[config.mk]
export PLATFORM = ihp-sg13g2
export DESIGN_NAME = alu_datapath_mc
export DESIGN_NICKNAME = d
export VERILOG_FILES = /design/src/rtl/alu_datapath_mc.sv
export SDC_FILE = /design/constraint.sdc
export NUM_CORES = 2
export LEC_CHECK = 0
export ABC_AREA = 1
export ABC_CLOCK_PERIOD_IN_PS = 18800
export BUFFER_PORTS_ARGS = -buffer_cell sg13g2_buf_2
export CAP_MARGIN = 10
export CORE_MARGIN = 24
export CORE_UTILIZATION = 35
export DETAILED_ROUTE_END_ITERATION = 12
export HOLD_SLACK_MARGIN = 0.15
export PLACE_DENSITY_LB_ADDON = 0.3
export REMOVE_ABC_BUFFERS = 1
export SLEW_MARGIN = 20
export SYNTH_ARGS = -nofsm -noshare
export SYNTH_HDL_FRONTEND = slang
export SYNTH_SLANG_ARGS = --single-unit
[constraint.sdc]
create_clock -name clk -period 18.8 [get_ports clk]
set_clock_uncertainty 0.1 [all_clocks]
set_input_delay 0.94 -clock clk [delete_from_list [all_inputs] [get_ports clk]]
set_output_delay 0.94 -clock clk [all_outputs]
set_load 0.01 [all_outputs]
[src/rtl/alu_datapath_mc.sv]
// Register file + operand mux + ALU with an issue/done handshake and registered results.
// Define MUL_ITER_EN to build in the iterative shift-add multiplier (ALUctrl=111).
module alu_datapath_mc #(
    parameter int NumberOfReg   = 32,
    parameter int Address_Width = 5,
    parameter int Data_Width    = 32
) (
    input  logic                     clk,
    input  logic                     rst,
    input  logic                     start,
    output logic                     ready,
    input  logic [Address_Width-1:0] rs1,
    input  logic [Address_Width-1:0] rs2,
    input  logic [Address_Width-1:0] rd,
    input  logic                     en,
    input  logic                     ALUsrc,
    input  logic [Data_Width-1:0]    ImmOp,
    input  logic [2:0]               ALUctrl,
    output logic                     done,
    output logic [Data_Width-1:0]    ALUout,
    output logic                     eq,
    output logic [Data_Width-1:0]    a0
);

    localparam int ShW = $clog2(Data_Width);

    localparam logic [2:0] OP_ADD = 3'b000;
    localparam logic [2:0] OP_SUB = 3'b001;
    localparam logic [2:0] OP_AND = 3'b010;
    localparam logic [2:0] OP_OR  = 3'b011;
    localparam logic [2:0] OP_XOR = 3'b100;
    localparam logic [2:0] OP_SLT = 3'b101;
    localparam logic [2:0] OP_SLL = 3'b110;
    localparam logic [2:0] OP_MUL = 3'b111;

    logic [Data_Width-1:0]        regs [NumberOfReg];
    logic signed [Data_Width-1:0] op1;
    logic signed [Data_Width-1:0] op2;
    logic signed [Data_Width-1:0] alu_res;
    logic                         issue;
    logic                         is_mul;
    logic                         res_upd;
    logic                         wb_en;
    logic [Address_Width-1:0]     wb_addr;
    logic [Data_Width-1:0]        wb_data;

    assign issue  = start && ready;
    assign is_mul = (ALUctrl == OP_MUL);

    // x0 is hardwired to zero on the read side as well as never being written
    assign op1 = (rs1 == '0) ? '0 : regs[rs1];
    assign op2 = ALUsrc ? ImmOp : ((rs2 == '0) ? '0 : regs[rs2]);
    assign a0  = regs[10];

    always_comb begin
        alu_res = '0;
        case (ALUctrl)
            OP_ADD:  alu_res = op1 + op2;
            OP_SUB:  alu_res = op1 - op2;
            OP_AND:  alu_res = op1 & op2;
            OP_OR:   alu_res = op1 | op2;
            OP_XOR:  alu_res = op1 ^ op2;
            OP_SLT:  alu_res[0] = (op1 < op2);
            OP_SLL:  alu_res = op1 << op2[ShW-1:0];
            default: alu_res = '0;
        endcase
    end

`ifdef MUL_ITER_EN
    typedef enum logic {S_IDLE = 1'b0, S_MUL = 1'b1} state_t;

    state_t                   state;
    state_t                   state_nxt;
    logic [ShW-1:0]           cnt;
    logic [Address_Width-1:0] rd_q;
    logic                     en_q;
    logic                     mul_last;
    logic [Data_Width-1:0]    acc;
    logic [Data_Width-1:0]    mcand;
    logic [Data_Width-1:0]    mplr;
    logic [Data_Width-1:0]    acc_nxt;

    always_ff @(posedge clk or posedge rst) begin
        if (rst) state <= S_IDLE;
        else     state <= state_nxt;
    end

    always_comb begin
        state_nxt = state;
        case (state)
            S_IDLE:  if (issue && is_mul) state_nxt = S_MUL;
            S_MUL:   if (mul_last) state_nxt = S_IDLE;
            default: state_nxt = S_IDLE;
        endcase
    end

    always_comb begin
        ready = (state == S_IDLE);
    end

    assign mul_last = (state == S_MUL) && (cnt == ShW'(Data_Width - 1));
    assign acc_nxt  = acc + (mplr[0] ? mcand : '0);

    always_ff @(posedge clk or posedge rst) begin
        if (rst) begin
            cnt  <= '0;
            rd_q <= '0;
            en_q <= 1'b0;
        end else if (issue && is_mul) begin
            cnt  <= '0;
            rd_q <= rd;
            en_q <= en;
        end else if (state == S_MUL) begin
            cnt <= cnt + 1'b1;
        end
    end

    // one shift-add step per cycle; the last step's sum goes straight to writeback
    always_ff @(posedge clk) begin
        if (issue && is_mul) begin
            acc   <= '0;
            mcand <= op1;
            mplr  <= op2;
        end else if (state == S_MUL) begin
            acc   <= acc_nxt;
            mcand <= mcand << 1;
            mplr  <= mplr >> 1;
        end
    end

    assign res_upd = (issue && !is_mul) || mul_last;
    assign wb_en   = (issue && !is_mul && en) || (mul_last && en_q);
    assign wb_addr = mul_last ? rd_q : rd;
    assign wb_data = mul_last ? acc_nxt : alu_res;
`else
    // without the multiplier, ALUctrl=111 completes in one cycle with a zero result and no write
    assign ready   = 1'b1;
    assign res_upd = issue;
    assign wb_en   = issue && !is_mul && en;
    assign wb_addr = rd;
    assign wb_data = alu_res;
`endif

    always_ff @(posedge clk or posedge rst) begin
        if (rst) begin
            for (int i = 0; i < NumberOfReg; i++) regs[i] <= '0;
            ALUout <= '0;
            eq     <= 1'b0;
            done   <= 1'b0;
        end else begin
            done <= res_upd;
            if (issue) eq <= (op1 == op2);
            if (res_upd) ALUout <= wb_data;
            if (wb_en && (wb_addr != '0)) regs[wb_addr] <= wb_data;
        end
    end

endmodule
; After elaboration in Yosys (flattened, before gate mapping)
; Cells that the tools add are included.
[word_totals]
reg_bits = 1058
wordCells = 80
[op_classes]
shifts = 1
reduce_logical = 9
n_eq_ne = 8
n_bitwise = 6
order_cmp = 5
n_mux = 14
n_addsub = 2
[ops]
columns = cell, count
row1 = bitwise mux 1024 bit, 1
row2 = binary-select mux 32 bit (select 5 bit), 2
row3 = 2-to-1 mux 32 bit, 8
row4 = one-hot mux 31 bit (6 select lines), 1
row5 = demux 32 bit (select 5 bit), 1
row6 = adder 32 bit, 1
row7 = AND 32 bit, 1
row8 = == test 32 bit, 1
row9 = less-than comparator 32 bit, 1
row10 = bitwise OR 32 bit, 1
row11 = << shifter 32 x 5 -> 32 bit, 1
row12 = subtractor 32 bit, 1
row13 = XOR 32 bit, 1
row14 = "greater-or-equal comparator 6 bit, second input constant", 3
row15 = inverter 5 -> 6 bit, 3
row16 = "== test 3 bit, second input constant", 4
row17 = logical NOT 5 bit, 2
row18 = one-hot mux 1 bit (7 select lines), 1
row19 = "== test 3 x 2 -> 1 bit, second input constant", 2
row20 = "less-than comparator 6 x 1 -> 1 bit, second input constant", 1
row21 = nonzero test 5 bit, 1
row22 = logical AND 1 bit, 4
row23 = "== test 3 x 1 -> 1 bit, second input constant", 1
row24 = logical NOT 3 bit, 1
row25 = logical NOT 1 bit, 1

; Longest topological paths before layout
[logic_depth]
depth_word = 9
depth_mapped = 56
depth_no_buf = 52

; Worst setup path before layout
; OpenSTA, ideal clock, no wires.
[synth_path]
path_kind = input-to-reg
from = input port rs2[2]
to = register regs[735] in the netlist's numbering
cell_stages = 45
t_arrival_ps = 4127
setup_slack_ps = 14456
setup_time_ps = 118
required_ps = 18582
path_cell_list = buf_16 -> buf_16 -> buf_16 -> buf_16 -> buf_16 -> buf_16 -> buf_16 -> buf_16 -> buf_16 -> buf_16 -> buf_16 -> buf_16 -> buf_16 -> buf_16 -> buf_8 -> buf_8 -> buf_8 -> buf_8 -> [... 9 more ...] -> nor2b_1 -> inv_2 -> nor2_1 -> nand2_1 -> nand2_1 -> nand3_1 -> nand2_1 -> nand2_2 -> nand2_2 -> nand3_1 -> nand2_1 -> nor2_1 -> nor2_1 -> nand2_2 -> buf_8 -> buf_16 -> nand2_2 -> nand2_2
[synth_via]
elab_chain_cells = 9
word_cells_on_any_way = 15
cone_classes = 2 x add/sub / 1 x shift / 7 x mux / 4 x bitwise / 1 x reduce/logical
[synth_lines]
columns = item, line
row1 = start: declaration, 13  ; input logic [Address_Width-1:0] rs2,
row2 = inverter 5 -> 6 bit (not written as such), 52  ; assign op2 = ALUsrc ? ImmOp : ((rs2 == '0) ? '0 : regs[rs2]);
row3 = binary-select mux 32 bit (select 5 bit), 52
row4 = 2-to-1 mux 32 bit (not written as such) (2 in a row), 52
row5 = 2-to-1 mux 32 bit (*) (2 in a row), 52
row6 = "subtractor 32 bit, or another cell as far along", 59  ; OP_SUB: alu_res = op1 - op2;
row7 = one-hot mux 31 bit (6 select lines) (*), 57  ; case (ALUctrl)
row8 = bitwise mux 1024 bit (*), 154  ; if (wb_en && (wb_addr != '0)) regs[wb_addr] <= wb_data;
row9 = end signal: indexed assignment, 154
row10 = end: declaration, 36  ; logic [Data_Width-1:0] regs [NumberOfReg];
; Every way passes the cells marked *; elsewhere a longest branch is shown, timed or not. The select of a mux whose other input is x is not followed.
; A chain may end at the register's enable or synchronous reset.

; Final worst setup path
[layout_path]
from = input port rs1[2]
to = register regs[448] in the netlist's numbering
[layout_via]
elab_chain_cells = 8
word_cells_on_any_way = 15
cone_classes = 2 x add/sub / 1 x order compare / 1 x shift / 6 x mux / 4 x bitwise / 1 x reduce/logical
[layout_lines]
columns = item, line
row1 = start: declaration, 12  ; input logic [Address_Width-1:0] rs1,
row2 = inverter 5 -> 6 bit (not written as such), 51  ; assign op1 = (rs1 == '0) ? '0 : regs[rs1];
row3 = binary-select mux 32 bit (select 5 bit), 51
row4 = 2-to-1 mux 32 bit (not written as such) (2 in a row), 51
row5 = 2-to-1 mux 32 bit (*), 51
row6 = "subtractor 32 bit, or another cell as far along", 59
row7 = one-hot mux 1 bit (7 select lines) (*), 57
row8 = bitwise mux 1024 bit (*), 154
; Marks and branches as above.

==> results.yml <==
job:
  cap_violations: 0
timing:
  grt_setup_unrepaired: "false"
  max_freq_ghz: 0.1471
  setup_tns_ns: 0
  finalSetupViolCount: 0
  tightest_slew_ns: 1.274
  drv_slew: 0
  slew_headroom: 0.4920
  finalHoldViolations: 0
  fin_crit_sh: 0.3615
  drv_fanout: 2
  min_period_ns: 6.797
worst_setup_path:
  worst_setup_path_end_kind: "flip-flop"
  required_ns: 19.01
  cp_slowest_cell: "nand3_1"
  critPathKind: "in -> reg"
  path_max_fanout: 8
  reg2reg_depth: 50
  arrival_ns: 7.01
  crit_top_cell: "nand2_2"
  cp_num_buf_inv: 11
  cp.depth: 47
  path_delay_family: "simple AND/OR/NAND/NOR gates"
  cp-start-kind: "primary input"
  max_stage_delay_ns: 0.35
logic_synthesis:
  avgSynthCellArea_um2: 14.33
  ys_types: 38
  netlist_area_um2: 120800
  synth_ff_type: "dfrbpq_1"
  yosysSeqAreaShare: 0.4160
  syn_inst: 8432
  ys_ff_latch: 1026
  ys_warn_count: 1
min_path:
  whs_path_depth: 2
  hp-class: "reg -> reg"
power:
  ir_worst_vdd_v: 0.001701
  power_density_nw_per_um2: 52.66
  p_leak_nw: 14060
  total_power_mw: 6.665
run_status:
  violations: "fanout limit"
  status: "finished, violations left"
grt:
  grt_pass1_vias: 61723
  grtUsageTotal: 0.1151
  grt_overflow: 0
  grt_pass1_wl_mm: 525.8
  grt_max_degree: 17
  antenna_found_initial: 5
place:
  dp_hpwl_mm: 292.8
  port_buffers: 120
  gp_congestion: 0.5431
cells_and_area:
  syn_to_final_growth_pct: 4.731
  drive_gt1_frac: 0.07454
  layout_commonest_cell: "o21ai_1"
  final_cell_mix: "1419 x o21ai_1, 1358 x nand2_1, 1180 x buf_1, 1026 x dfrbpq_1, 955 x a21oi_1"
  layout.nets: 9137
detailed_routing:
  drc: 0
  drtAntennaViolNets: 0
  drtIter0Drc: 5731
  detail_route.first_pass.iterations: 6
  wl_mm: 375.0
  vias: 65293
  wl_per_cell_um: 41.29
  routed_via_density: 7.188
clock_tree:
  cts_sinks: 1026
  cts_root_buf: "buf_16"
  cts_buffers: 178
  clkTransAtPathRegs_ns: 0.02
  postCtsSetupBuffers: 0
  clkLatencyLatePin_ns: 0.44
  cts.htree.levels: 5
  cts_tree: "done"
  cts_resized: 0
  holdBufCountCts: 0
  clock_path_buffers: 4
floorplanning:
  chipWidth_um: 635.6
  tap_cells: 0
  die_h_um: 635.6
  core-area_um2: 342000
  ios: 122
  start_util: 0.3533
  die-area_um2: 404000
  rows: 154
## cells in the mapped netlist (2+ instances only)
master	number	area share
dfrbpq_1	1026	0.42
nor2_1	277	0.017
inv_4	6	0.00054
a221oi_1	99	0.012
nand2b_2	4	0.00048
nand2b_1	73	0.0055
xnor2_1	4	0.00048
inv_1	820	0.037
mux2_1	320	0.048
o21ai_1	1419	0.11
nor3_2	2	0.00027
nand2_2	306	0.028
nor2b_1	14	0.0011
nand3b_1	14	0.0015
buf_2	106	0.0080
nor3_1	23	0.0017
a21oi_2	8	0.00096
nor2b_2	7	0.00074
inv_8	4	0.00060
and3_1	7	0.00074
buf_1	357	0.021
buf_16	59	0.022
and2_1	12	0.00090
nor2_2	27	0.0024
buf_8	155	0.030
inv_2	11	0.00066
a21oi_1	955	0.072
buf_4	153	0.018
nor4_1	6	0.00054
nand3_1	592	0.044
nand4_1	31	0.0028
a21o_1	42	0.0044
a22oi_1	131	0.012
nand2_1	1358	0.082
## final cells by class
cell class | instances | area [um2]
fillers | 22007 | 215500
multi-input cells | 5734 | 53780
flip-flops and latches | 1026 | 50260
repair buffers | 1300 | 9653
clock buffers | 180 | 8165
inverters | 841 | 4681
tie cells | 1 | 7.258
diodes | 1 | 5.443
## sequential cells by signal (all words and copies together) (netlist names)
name and flops:
regs 960, ALUout 32, a0 32, done 1
eq 1
## worst reg2reg max path: cells and delay by family (launching register included)
family / cells / stage delay (ns)
AND/OR/NAND/NOR: 45 / 3.40
buffers and inverters: 4 / 0.81
XOR/XNOR: 1 / 0.23
flip-flops: 1 / 0.21
## stage by stage
stage | instance area, um2 | hold slack [ns] | std cells | worst slack (ns) | utilization
floorplan | 108700 | 0.1714 | 7602 | 0.3768 | -
global placement | 118400 | 0.1915 | 8902 | 11.69 | 0.3462
detailed placement | 118400 | 0.1918 | 8902 | 11.74 | 0.3462
CTS | 126600 | 0.2013 | 9082 | 12.32 | 0.3700
global route | 126600 | 0.2162 | 9082 | 11.76 | 0.3700
finish | 126600 | 0.1994 | 9083 | 12.00 | 0.3700
## cells by family (layout without fill, tap and decap cells)
group | Yosys count | count (layout) | synth area share
simple gates | 2755 | 2755 | 0.1891
compound gates | 2655 | 2655 | 0.2074
buf+inv | 1671 | 2321 | 0.1389
flops | 1026 | 1026 | 0.4160
mux | 320 | 320 | 0.04805
xor+xnor | 4 | 4 | 0.0004805
other cells | 1 | 2 | 0.00006006
## report_power, final
part	switching (mW)	internal [mW]
Clock	0.739	1.39
Sequential	0.142	3.36
Combinational	0.679	0.337
Total	1.56	5.09
## worst paths after layout
check / startpoint / to / slack, ns
min in group asynchronous: rst / regs[101] / 0.79
worst min-delay path: regs[670] / regs[670] / 0.20
worst max register to register: a0[3] / regs[448] / 13.91
max in group asynchronous: rst / regs[303] / 15.49
worst max-delay path: rs1[2] / regs[448] / 12.00
worst min register to register: regs[670] / regs[670] / 0.20
## metal layers
metal / track usage / share of wire / vias to the layer above / wire length (um)
Metal5: 0.0003644 / 0.0036 / - / 1358
Metal4: 0.007642 / 0.078 / 125 / 29130
Metal2: 0.2544 / 0.44 / 31338 / 163600
Metal3: 0.2026 / 0.48 / 3584 / 181000
Metal1: - / - / 30246 / -
Note: power is estimated with default switching activity, not from simulation.
